### src/rtl/cdc_fanin_arbiter.sv
// cdc_fanin_arbiter: destination-domain round-robin fan-in of N 4-phase req/ack sources onto one valid/ready port
// Ports:
//   clk, rst     destination clock, synchronous active-high reset
//   req_in[N]    per-source level request (asynchronous to clk)
//   data_in[N*W] per-source word, slice i = [i*W +: W], stable while its req is high
//   ack_out[N]   per-source acknowledge (registered)
//   out_valid/out_ready/out_data/out_src  downstream valid/ready port with source index
//   err          sticky handshake-timeout flag
// Optional: define ARB_TIMEOUT_EN to abandon a handshake after TIMEOUT_CYC cycles in WAIT_DROP and set err.
module cdc_fanin_arbiter #(
  parameter int N = 3,
  parameter int W = 8,
  parameter int SYNC_STAGES = 2,
  parameter int TIMEOUT_CYC = 255,
  localparam int SW = (N > 2) ? $clog2(N) : 1
) (
  input  logic           clk,
  input  logic           rst,
  input  logic [N-1:0]   req_in,
  input  logic [N*W-1:0] data_in,
  output logic [N-1:0]   ack_out,
  output logic           out_valid,
  input  logic           out_ready,
  output logic [W-1:0]   out_data,
  output logic [SW-1:0]  out_src,
  output logic           err
);
  typedef enum logic [1:0] {IDLE, SEND, WAIT_DROP} state_t;
  state_t state;
  logic [N-1:0] sync_q [SYNC_STAGES];
  logic [N-1:0] req_sync, pending;
  logic [SW-1:0] ptr, win, idx;
  logic timeout;
  assign req_sync = sync_q[SYNC_STAGES-1];
  assign pending = req_sync & ~ack_out;
  always_ff @(posedge clk) begin
    if (rst) begin
      for (int s = 0; s < SYNC_STAGES; s++) sync_q[s] <= '0;
    end else begin
      sync_q[0] <= req_in;
      for (int s = 1; s < SYNC_STAGES; s++) sync_q[s] <= sync_q[s-1];
    end
  end
  // Scan from the farthest candidate back to ptr so the nearest pending source at or after ptr wins.
  always_comb begin
    win = ptr;
    idx = '0;
    for (int k = N - 1; k >= 0; k--) begin
      idx = SW'((int'(ptr) + k) % N);
      if (pending[idx]) win = idx;
    end
  end
  always_ff @(posedge clk) begin
    if (rst) begin
      state <= IDLE;
      ptr <= '0;
      out_valid <= 1'b0;
      out_data <= '0;
      out_src <= '0;
      ack_out <= '0;
    end else begin
      case (state)
        IDLE: if (|pending) begin
          out_data <= data_in[int'(win)*W +: W];
          out_src <= win;
          out_valid <= 1'b1;
          state <= SEND;
        end
        SEND: if (out_ready) begin
          out_valid <= 1'b0;
          ack_out <= N'(1) << out_src;
          ptr <= (out_src == SW'(N - 1)) ? '0 : out_src + 1'b1;
          state <= WAIT_DROP;
        end
        WAIT_DROP: if (!req_sync[out_src] || timeout) begin
          ack_out <= '0;
          state <= IDLE;
        end
        default: state <= IDLE;
      endcase
    end
  end
`ifdef ARB_TIMEOUT_EN
  logic [31:0] cnt;
  // Fires on the TIMEOUT_CYC-th WAIT_DROP edge that still sees the winner's request high.
  assign timeout = (state == WAIT_DROP) && req_sync[out_src] && (cnt == 32'(TIMEOUT_CYC - 1));
  always_ff @(posedge clk) begin
    if (rst) begin
      cnt <= '0;
      err <= 1'b0;
    end else begin
      cnt <= (state == WAIT_DROP && !timeout) ? cnt + 1'b1 : '0;
      err <= err | timeout;
    end
  end
`else
  logic unused_timeout;
  assign unused_timeout = ^TIMEOUT_CYC;
  assign timeout = 1'b0;
  assign err = 1'b0;
`endif
endmodule

### config.mk
export PLATFORM = ihp-sg13g2
export DESIGN_NAME = cdc_fanin_arbiter
export DESIGN_NICKNAME = d
export VERILOG_FILES = /design/src/rtl/cdc_fanin_arbiter.sv
export SDC_FILE = /design/constraint.sdc
export NUM_CORES = 1
export LEC_CHECK = 0
export ABC_AREA = 0
export BUFFER_PORTS_ARGS = -buffer_cell sg13g2_buf_2
export CORE_MARGIN = 18
export CORE_UTILIZATION = 30
export CTS_CLUSTER_SIZE = 8
export DETAILED_ROUTE_END_ITERATION = 10
export GPL_ROUTABILITY_DRIVEN = 0
export PLACE_DENSITY_LB_ADDON = 0.08
export SYNTH_ARGS = -nofsm -noshare
export SYNTH_HDL_FRONTEND = slang
export SYNTH_SLANG_ARGS = --single-unit
### constraint.sdc
create_clock -name clk -period 1.22 [get_ports clk]
set_input_delay 0.061 -clock clk [delete_from_list [all_inputs] [get_ports clk]]
set_output_delay 0.061 -clock clk [all_outputs]
set_load 0.01 [all_outputs]
==> results.md, run 1 <==
- Detailed-route vias per instance: 5.22
- Startpoint type of the worst setup path: flop
- Number of nets with antenna violations after routing: 0
- Wire length on Metal3: 1.96 mm
- I/O pin cnt: 45
- Non-Filler Instances: 207
- Cell type group with the largest total delay on the critical path: simple AND/OR/NAND/NOR gates
- Upper clock frequency limit: 0.897 GHz
- Area Overhead vs Synth: 28.1%
- Clk slew on worst S/H paths: 0.05 ns
- Xor and xnor area share after synthesis: 0%
- Depth of the worst register-to-register path: 7
- Reg2Reg Launch Point: ack_out[1]
- Outcome: finished clean
- Routed wire per std cell: between 20 and 25 um
- Antenna violations before repair: 0
- Total Nets Final: 239
- CTS tree: done
- Syn Inst Count: 135
- Final total power: 1.69 mW
- Metal4 routed WL: around 100 um
- Final wirelength: between 4 and 5 mm
- Tightest Hold Check Type: input port to flop
- Setup slack after placement: 0.0632 ns
- Maximum vdd drop: 0.00315 V
- Required time of the critical path: 1.29 ns
- Startpoint-to-endpoint class of the critical path: flop to flop
- Maximum number of pins on one net before global-route repair: 9
- CP cell instances: nand2b_1, a21oi_2, a21o_1, buf_4, mux2_2, nand3_1, nand3_1
- Footprint of the multi-input gates: 978 um^2
- Area after DPL: 2830 um^2
- Netlist area before placement: approximately 2300 um^2
- Max-slew violation total from the final report: 0
- Critical path depth in cells: 7
- Root Driver: buf_4
- Critical R2R Capture: out_data[1]
- Static Leak: about 280 nW
- Count of synthesis-stage warnings from yosys: 1
- Area fraction in compound gates after synthesis: between 10% and 20%
- Count of vias placed by the detailed router: 1081
- Minimum clock period: 1.11 ns
- Total buffers and inverters traversed by the critical path: 1
- RSZ-0062 raised after global routing: no
- Delay of the slowest critical-path stage: 0.19 ns
- Slowest stage cell, crit path: dfrbpq_1
- Total track usage: 4.47%
- Number of endpoints failing setup at the final stage: 0
- Later-pin clock latency in the skew report: between 0.15 and 0.2 ns
- Setup clock skew after layout: 0.00734 ns
- Max-fanout violation count: 0
- Data arrival time at the worst-slack endpoint: 1.18 ns
- Top cell by count, worst path: nand3_1
- Critical Path Source: ack_out[1]
- Maximum number of buffers from clock root to sink: 2
- # Taps: 0
- DP Cell Count: approximately 200
- Number of detailed-routing iterations run before antenna repair: 4
- Final count of hold timing violations: 0
- Power per cell area: slightly below 600 nW/um^2
- CP Capture Type: flop
- First-pass GRT wire length: 7.52 mm
- Fraction of final layout cells with drive strength greater than 1: 29.5%
- Simple-gate area share of the yosys netlist: 22.6%
- Die ar.: roughly 15000 um^2
- Worst Setup EP: out_data[1]
- Sequential cell area fraction in the yosys report: 51.6%
- CTS HTree Levels: 2
- Setup slack after layout: 0.105 ns
- Clock Sink Count: 24
- Mux share of post-synthesis cell area: 7.48%
- Share of the clock period used by the worst path after layout: 91.4%
- Inserted Clock Buffers: 5
- Cell area after layout: 2920 um^2
- Most used cells in the layout excluding fill and tap cells: buf_2 (44), tiehi (24), dfrbpq_1 (23)
- Mean post-synth cell area: 16.9 um^2
- Synthesized flop and latch total: 24
- Core area: about 7200 um^2
- Die extent in x: 123 um
- Most common cell after layout, fill and taps aside: buf_2
- Port-buffer cells: between 40 and 50
- Global route total overflow: 0
- Number of hold buffers added after CTS: 0
- Main combinational cell family by area after synthesis: simple AND/OR/NAND/NOR gates
- Ant. Diodes: 0
- Post-route DRC violation count: 0
- DP Wirelength: 3.87 mm
- Setup total negative slack: 0 ns
- Transition time at the pin with the least slew margin: 0.186 ns
- Starting density of the core: 31.5%
- Area occupied by registers: around 1200 um^2
- Drt first-iter violations: between 40 and 50
- Worst hold slack: 0.00405 ns
- Number of fillers in the final layout: 482
- # rows: 22
- Die height: 123 um
- Via count of the first global-routing pass: approximately 1200
- Number of max-cap violations: 0
- CP max FO: 6
- Worst reg2reg setup slack: ~0.11 ns
- Count of different cell masters after synthesis: 27
- Relative max-transition margin: 92.6%
- Final core utilization: 40.4%
- Sum of routed wire segments on Metal2: 2.71 mm
- Top Layer Used: Metal4
## Yosys cell counts
| cell type | n | share of area, % |
|---|---|---|
| a21o_1 | 1 | 0.56 |
| a21oi_1 | 11 | 4.4 |
| a21oi_2 | 2 | 1.3 |
| a22oi_1 | 6 | 2.9 |
| and2_1 | 3 | 1.2 |
| buf_1 | 5 | 1.6 |
| buf_2 | 2 | 0.80 |
| buf_4 | 1 | 0.64 |
| buf_8 | 1 | 1.0 |
| dfrbpq_1 | 24 | 52 |
| inv_1 | 4 | 0.96 |
| mux2_1 | 5 | 4.0 |
| mux2_2 | 4 | 3.5 |
| nand2_1 | 7 | 2.2 |
| nand2_2 | 1 | 0.48 |
| nand2b_1 | 5 | 2.0 |
| nand3_1 | 14 | 5.6 |
| nand3b_1 | 1 | 0.56 |
| nand4_1 | 4 | 1.9 |
| nor2_1 | 8 | 2.5 |
| nor2b_1 | 9 | 3.6 |
| nor2b_2 | 1 | 0.56 |
| nor3_1 | 4 | 1.6 |
| o21ai_1 | 9 | 3.6 |
| or2_1 | 1 | 0.40 |
| tiehi | 1 | 0.32 |
| tielo | 1 | 0.32 |
## registers in the layout (all words and copies together) (netlist names)
signal / flops
sync_q: 6
state: 2
out_valid: 1
ack_out: 3
out_data: 8
out_src: 2
ptr: 2
## worst min path at each step
stage                     startpoint            to  slack [ns]  cells after the start
after global placement           rst     out_valid        0.19                      2
final                            rst     out_valid       0.004                      2
after CTS                        rst     out_valid       0.004                      2
after detailed placement         rst     out_valid        0.21                      2
after global routing             rst     out_valid       0.003                      2
after floorplan            req_in[0]  sync_q[0][0]        0.15                      1
## power breakdown
| group | switching, mW | internal (mW) |
|---|---|---|
| sequential | 0.0205 | 1.13 |
| clock | 0.167 | 0.151 |
| combinational | 0.112 | 0.116 |
| total | 0.299 | 1.39 |
## final cells by class
cell class / instances / share of cell area, %
Sequential cell: 24 / 40.3
Multi-Input combinational cell: 96 / 33.5
Inverter: 4 / 0.746
Timing Repair Buffer: 53 / 16.7
Clock buffer: 5 / 2.49
Tie cell: 25 / 6.22
## metal layers
layer / track usage (%) / up-vias
Metal1: - / 609
Metal3: 6.96 / 10
Metal2: 11.2 / 462
Metal5: 0 / -
Metal4: 0.306 / 0
## timing repair
item                                    CTS  global route
setup buffers                             0             1
resized for setup                         0             3
endpoints found under the setup margin    0             7
## kinds of logic (layout without fill, tap and decap cells)
family / Yosys count / in the layout
simple gates: 58 / 58
mux: 9 / 9
compound gates: 29 / 29
buf+inv: 13 / 62
other cells: 2 / 25
flops: 24 / 24
(Power assumes the default switching activity.)
==> run 2: changes to the inputs <==
--- a/config.mk
+++ b/config.mk
@@ -13,6 +13,7 @@
 export DETAILED_ROUTE_END_ITERATION = 10
 export GPL_ROUTABILITY_DRIVEN = 0
 export PLACE_DENSITY_LB_ADDON = 0.08
+export SETUP_SLACK_MARGIN = 0.3
 export SYNTH_ARGS = -nofsm -noshare
 export SYNTH_HDL_FRONTEND = slang
 export SYNTH_SLANG_ARGS = --single-unit
==> run 2 against run 1 <==
Non-clock buffer count rose by 20. Clock skew fell by 0.00054 ns. Die area did not move. Worst setup slack improved by 0.036 ns. Utilization rose by 3.5 points. Sequential power barely moved. Critical endpoint is now out_data[3].
==> results.md, run 2 (synthesis gave the netlist of run 1 again) <==
- Core area: 7220 um^2 (unchanged)
- Setup total negative slack: 0 ns (unchanged)
- Slowest stage cell, crit path: dfrbpq_2
- Flip-flop count of the largest register after layout: 8 (unchanged)
- Via count of the first global-routing pass: 1212 (+0.083%)
- Most used cells in the layout excluding fill and tap cells: buf_2 (49), buf_1 (25), tiehi (24)
- Setup slack after placement: 0.0625 ns (-0.000673 ns)
- Power per cell area: 559 nW/um^2 (-3.7%)
- First-pass GRT wire length: 7.57 mm (+0.66%)
- Hold wc startpoint: req_in[0]
- # rows: 22 (unchanged)
- Max-slew violation total from the final report: 0 (unchanged)
- Critical R2R Capture: out_data[3]
- Drt first-iter violations: 46 (-6.1%)
- Die height: 123 um (unchanged)
- Maximum number of buffers from clock root to sink: 2 (unchanged)
- CTS tree: done
- Upper clock frequency limit: 0.927 GHz (+3.3%)
- Antenna violations before repair: 0 (unchanged)
- Top Registers: out_data: 8 flops, sync_q: 6 flops, ack_out: 3 flops
- Startpoint-to-endpoint class of the critical path: flop to flop
- Internal Dissipation: 1.45 mW (+3.7%)
- Data arrival time at the worst-slack endpoint: 1.16 ns (-0.02 ns)
- Total track usage: 4.52% (+0.053 points)
- Tightest Hold Check Type: input port to flop
- Number of nets with antenna violations after routing: 0 (unchanged)
- Ant. Diodes: 0 (unchanged)
- Number of endpoints failing setup at the final stage: 0 (unchanged)
- Global route total overflow: 0 (unchanged)
- Routed wire per std cell: 22.1 um (-4.2%)
- WHS Path Cells: 2 (unchanged)
- Final core utilization: 43.9% (+3.5 points)
- DP Wirelength: 3.89 mm (+0.44%)
- Area Overhead vs Synth: 39.1%
- Clock Sink Count: 24 (unchanged)
- Most flop-heavy register: out_data
- Fraction of final layout cells with drive strength greater than 1: 37.8% (+8.4 points)
- Outcome: finished clean
- P_sw: 325 uW (+8.7%)
- Port-buffer cells: 43 (unchanged)
- Maximum number of pins on one net before global-route repair: 9 (unchanged)
- Global-route track usage on Metal2: 11.0% (-0.21 points)
- Switching Fraction: 18.3% (+0.69 points)
- Relative max-transition margin: 92.7% (+0.14 points)
- Reg2Reg Launch Point: sync_q[0][3]
- Fraction of power consumed by the clock network: 20.2% (+1.4 points)
- Number of max-cap violations: 0 (unchanged)
- Number of detailed-routing iterations run before antenna repair: 4 (unchanged)
- Transition time at the pin with the least slew margin: 0.183 ns (-0.00348 ns)
- Register share of total power: 65.0% (-2.7 points)
- Final wirelength: 5.08 mm (+6.5%)
- Depth of the worst register-to-register path: 8 (+1)
- Clk slew on worst S/H paths: 0.05 ns (about the same)
- Post-route DRC violation count: 0 (unchanged)
- Most common cell after layout, fill and taps aside: buf_2
- Minimum clock period: 1.08 ns (-0.0360 ns)
- # Taps: 0 (unchanged)
- Die ar.: 15200 um^2 (unchanged)
- Combinational share of power: 14.8% (+1.3 points)
- Setup slack after layout: 0.141 ns (+0.0360 ns)
- RSZ-0062 raised after global routing: yes
- Final count of hold timing violations: 0 (unchanged)
- Static Leak: 263 nW (-5.6%)
- Inserted Clock Buffers: 5 (unchanged)
- CP Capture Type: flop
- Detailed-route vias per instance: 5.10 (-2.3%)
- Share of the clock period used by the worst path after layout: 88.4% (-3.0 points)
- Metal3 demand-to-capacity share in global routing: 7.53% (+0.58 points)
- I/O pin cnt: 45 (unchanged)
- Grt peak-use layer: Metal2
- Count of vias placed by the detailed router: 1174 (+8.6%)
- Worst reg2reg setup slack: 0.14 ns (+0.04 ns)
- Delay of the slowest critical-path stage: 0.20 ns (about the same)
- Required time of the critical path: 1.30 ns (about the same)
- Setup clock skew after layout: 0.00680 ns (-0.000535 ns)
- Root Driver: buf_4
- Later-pin clock latency in the skew report: 0.20 ns (about the same)
- CP cell instances: buf_2, nand2b_1, nand3_1, and2_2, buf_1, buf_1, nand4_1, nand3_1
- Total Nets Final: 259 (+8.4%)
- Die extent in x: 123 um (unchanged)
- Starting density of the core: 31.5% (unchanged)
- CTS HTree Levels: 2 (unchanged)
- CP max FO: 5 (-1)
- Maximum vdd drop: 0.00364 V (+15%)
- Startpoint type of the worst setup path: flop
- Max-fanout violation count: 0 (unchanged)
- Metal4 routing resource usage after global routing: 0% (-0.31 points)
- Hold Path End: sync_q[0][0]
## run 2: area by class of cell
type / count / area, um^2
Timing Repair Buffer: 73 / 651
Clock buffer: 8 / 94.3
Tie cell: 25 / 181
Sequential cell: 24 / 1190
Multi-Input combinational cell: 96 / 1020
Fill cell: 485 / 4060
Inverter: 4 / 27.2
## run 2: worst max-delay path by stage
| stage | end | cells after the start | from |
|---|---|---|---|
| floorplan | out_data[0] | 7 | ack_out[1] |
| global placement | out_data[0] | 7 | ack_out[1] |
| detailed placement | out_data[0] | 7 | ack_out[1] |
| CTS | out_data[0] | 7 | ack_out[1] |
| global route | out_data[0] | 7 | ptr[0] |
| finish | out_data[3] | 8 | sync_q[0][3] |
## run 2: repair_timing
item	4_1_cts	5_1_grt
gates cloned	0	0
setup endpoints to repair	12	17
setup buffers	5	18
pin swaps	4	9
hold buffers	0	0
gates resized for setup	13	20
## run 2: power by group through the flow
stage                     combinational, mW  clock [mW]  sequential (mW)
after floorplan                       0.133           0             1.16
after global placement                0.215           0             1.16
after detailed placement              0.216           0             1.16
after CTS                             0.233       0.373             1.15
after global routing                  0.289       0.398             1.15
final                                 0.262       0.357             1.15
## run 2: routing by layer
metal | vias to the layer above | wire [um]
Metal5 | - | 0
Metal4 | 0 | 46
Metal3 | 8 | 2280
Metal2 | 516 | 2760
Metal1 | 650 | -
## run 2: worst max-delay path, delay by kind of cell (launching register included)
family	cells	cell delay (ns)
flip-flops	1	0.20
AND/OR/NAND/NOR	5	0.48
buffers and inverters	3	0.27
## run 2: per-stage QoR
step / hold WS (ns) / instance area [um^2] / power (mW) / std cells
3_5_place_dp: 0.217 / 2800 / 1.38 / 199
6_report: 0.0160 / 3170 / 1.77 / 230
3_3_place_gp: 0.216 / 2800 / 1.38 / 199
2_1_floorplan: 0.151 / 2450 / 1.30 / 158
4_1_cts: 0.00703 / 2980 / 1.75 / 212
5_1_grt: 0.00602 / 3170 / 1.84 / 230
==> run 3: changes to the inputs <==
--- a/config.mk
+++ b/config.mk
@@ -9,6 +9,7 @@
 export BUFFER_PORTS_ARGS = -buffer_cell sg13g2_buf_2
 export CORE_MARGIN = 18
 export CORE_UTILIZATION = 30
+export CTS_BUF_LIST = sg13g2_buf_8
 export CTS_CLUSTER_SIZE = 8
 export DETAILED_ROUTE_END_ITERATION = 10
 export GPL_ROUTABILITY_DRIVEN = 0
==> constraint.sdc (replaced) <==
create_clock -name clk -period 1.3 [get_ports clk]
set_input_delay 0.065 -clock clk [delete_from_list [all_inputs] [get_ports clk]]
set_output_delay 0.065 -clock clk [all_outputs]
set_load 0.01 [all_outputs]
==> run 3 against run 2 <==
Clock-buffer cell count fell by 3. Utilization fell by 0.48 points. Global-route usage barely moved. Critical path type unchanged. Sequential share of layout area rose by 0.30 points. Sequential power fell by 6%. Die area did not move. Non-clock buffer count fell by 12. Largest power group unchanged. Highest routed layer unchanged. Clock skew fell by 0.0044 ns. Fmax rose by 1.1%. Sequential cell count did not move.
==> results.md, run 3 (synthesis gave the netlist of run 1 again) <==
- Clock Sink Count: 24 (unchanged)
- Number of endpoints failing setup at the final stage: 0 (unchanged)
- Count of vias placed by the detailed router: 1114 (-5.1%)
- Number of detailed-routing iterations run before antenna repair: 4 (unchanged)
- Startpoint type of the worst setup path: flop
- Inserted Clock Buffers: 5 (unchanged)
- Required time of the critical path: 1.32 ns (+0.02 ns)
- Total track usage: 4.54% (+0.020 points)
- Tightest Hold Check Type: input port to flop
- Die height: 123 um (unchanged)
- Number of hold buffers added after CTS: 0 (unchanged)
- Top Registers: out_data: 8 flops, sync_q: 6 flops, ack_out: 3 flops
- Outcome: finished clean
- Via count of the first global-routing pass: 1195 (-1.4%)
- Die ar.: 15200 um^2 (unchanged)
- Metal4 routing resource usage after global routing: 0.122% (+0.12 points)
- # Taps: 0 (unchanged)
- Die extent in x: 123 um (unchanged)
- Share of the clock period used by the worst path after layout: 82.1% (-6.3 points)
- Critical R2R Capture: out_data[2]
- Number of max-cap violations: 0 (unchanged)
- Detailed-route vias per instance: 5.11 (+0.11%)
- Starting density of the core: 31.5% (unchanged)
- Maximum vdd drop: 0.00300 V (-17%)
- Flip-flop count of the largest register after layout: 8 (unchanged)
- Fraction of final layout cells with drive strength greater than 1: 37.6% (-0.21 points)
- Grt peak-use layer: Metal2
- Cell area after layout: 3140 um^2 (-1.1%)
- CP Capture Type: flop
- CTS tree: done
- CTS HTree Levels: 2 (unchanged)
- Delay of the slowest critical-path stage: 0.18 ns (-0.02 ns)
- Later-pin clock latency in the skew report: 0.14 ns (-0.06 ns)
- Transition time at the pin with the least slew margin: 0.180 ns (-0.00270 ns)
- CP cell instances: nor2b_2, a21oi_2, a21o_2, buf_8, a21oi_2, a22oi_1, a21oi_1
- DP Wirelength: 3.84 mm (-1.4%)
- Port-buffer cells: 43 (unchanged)
- Total Nets Final: 247 (-4.6%)
- # rows: 22 (unchanged)
- Setup slack after placement: 0.136 ns (+0.0733 ns)
- Relative max-transition margin: 92.8% (+0.11 points)
- Static Leak: 272 nW (+3.5%)
- Hold Path End: sync_q[0][1]
- Startpoint-to-endpoint class of the critical path: flop to flop
- Worst reg2reg setup slack: 0.23 ns (+0.09 ns)
- Most used cells in the layout excluding fill and tap cells: buf_2 (43), tiehi (24), dfrbpq_1 (16)
- Data arrival time at the worst-slack endpoint: 1.09 ns (-0.07 ns)
- Post-route DRC violation count: 0 (unchanged)
- Wire length on Metal3: 2.06 mm (-9.6%)
- Sum of routed wire segments on Metal2: 2.63 mm (-4.5%)
- Reg2Reg Launch Point: sync_q[0][5]
- First-pass GRT wire length: 7.58 mm (about the same)
- Setup clock skew after layout: 0.00241 ns (-0.00439 ns)
- Global-route track usage on Metal2: 11.3% (+0.34 points)
- Max-slew violation total from the final report: 0 (unchanged)
- Drt first-iter violations: 40 (-13%)
- Maximum number of buffers from clock root to sink: 2 (unchanged)
- Antenna violations before repair: 0 (unchanged)
- I/O pin cnt: 45 (unchanged)
- Number of nets with antenna violations after routing: 0 (unchanged)
- Maximum number of pins on one net before global-route repair: 9 (unchanged)
- Metal3 demand-to-capacity share in global routing: 7.25% (-0.28 points)
- RSZ-0062 raised after global routing: yes
- Max-fanout violation count: 0 (unchanged)
- CP max FO: 4 (-1)
- Power per cell area: 574 nW/um^2 (+2.6%)
- Area after DPL: 2800 um^2 (unchanged)
- Metal4 routed WL: 110 um (+140%)
- Clk slew on worst S/H paths: 0.03 ns (-0.02 ns)
- Upper clock frequency limit: 0.937 GHz (+1.1%)
- Minimum clock period: 1.07 ns (-0.0116 ns)
- Slowest stage cell, crit path: dfrbpq_2
- Number of fillers in the final layout: 456 (-6.0%)
- Ant. Diodes: 0 (unchanged)
- Most common cell after layout, fill and taps aside: buf_2
- Most flop-heavy register: out_data
- Setup total negative slack: 0 ns (unchanged)
- Area Overhead vs Synth: 37.6%
- Non-Filler Instances: 218 (-5.2%)
- WHS Path Cells: 2 (unchanged)
- DP Cell Count: 199 (unchanged)
- Top cell by count, worst path: a21oi_2
- Final core utilization: 43.4% (-0.48 points)
- Final total power: 1.80 mW (+1.5%)
- Routed wire per std cell: 22.0 um (-0.31%)
- Core area: 7220 um^2 (unchanged)
- Root Driver: buf_8
- Worst hold slack: 0.0732 ns (+0.0573 ns)
- Depth of the worst register-to-register path: 7 (-1)
- Final wirelength: 4.80 mm (-5.5%)
- Final count of hold timing violations: 0 (unchanged)
- Hold wc startpoint: req_in[1]
- Setup slack after layout: 0.233 ns (+0.0916 ns)
- Global route total overflow: 0 (unchanged)
-- run 3: area by class of cell --
| cell class | instances | area [um^2] | area share [%] |
|---|---|---|---|
| clock buffer | 5 | 118 | 3.76 |
| clock inverter | 3 | 16.3 | 0.521 |
| inverter | 4 | 21.8 | 0.694 |
| multi-input combinational | 96 | 1020 | 32.4 |
| sequential | 24 | 1190 | 38.0 |
| tie | 25 | 181 | 5.79 |
| timing repair buffer | 61 | 591 | 18.9 |
-- run 3: worst max-delay path by stage --
stage,start,end,slack (ns),cells after the start
after global placement,ack_out[1],out_data[2],0.17,7
final,sync_q[0][5],out_data[2],0.23,7
after CTS,ack_out[1],out_data[0],0.22,7
after floorplan,ack_out[1],out_data[0],0.30,7
after detailed placement,ack_out[1],out_data[2],0.14,7
after global routing,sync_q[0][5],out_data[4],0.18,7
-- run 3: timing repair --
action / CTS / global route
endpoints found under the setup margin: 9 / 14
pin swaps: 11 / 13
hold endpoints to repair: 0 / 0
setup buffers: 6 / 5
resized for setup: 13 / 15
-- run 3: worst max-delay path: cells and delay by family (launching register included) --
kind	cells	cell delay, ns
buffers and inverters	1	0.09
AND/OR/NAND/NOR	1	0.15
flip-flops	1	0.18
AO/OA/AOI/OAI	5	0.53
-- run 3: routing by layer --
layer,up-vias,share of wire [%]
Metal2,465,55
Metal4,0,2.3
Metal5,-,0
Metal1,629,-
Metal3,20,43
-- run 3: power breakdown --
| group | switching (mW) | internal [mW] |
|---|---|---|
| Clock | 0.185 | 0.291 |
| Combinational | 0.110 | 0.127 |
| Sequential | 0.0195 | 1.06 |
| Total | 0.315 | 1.48 |
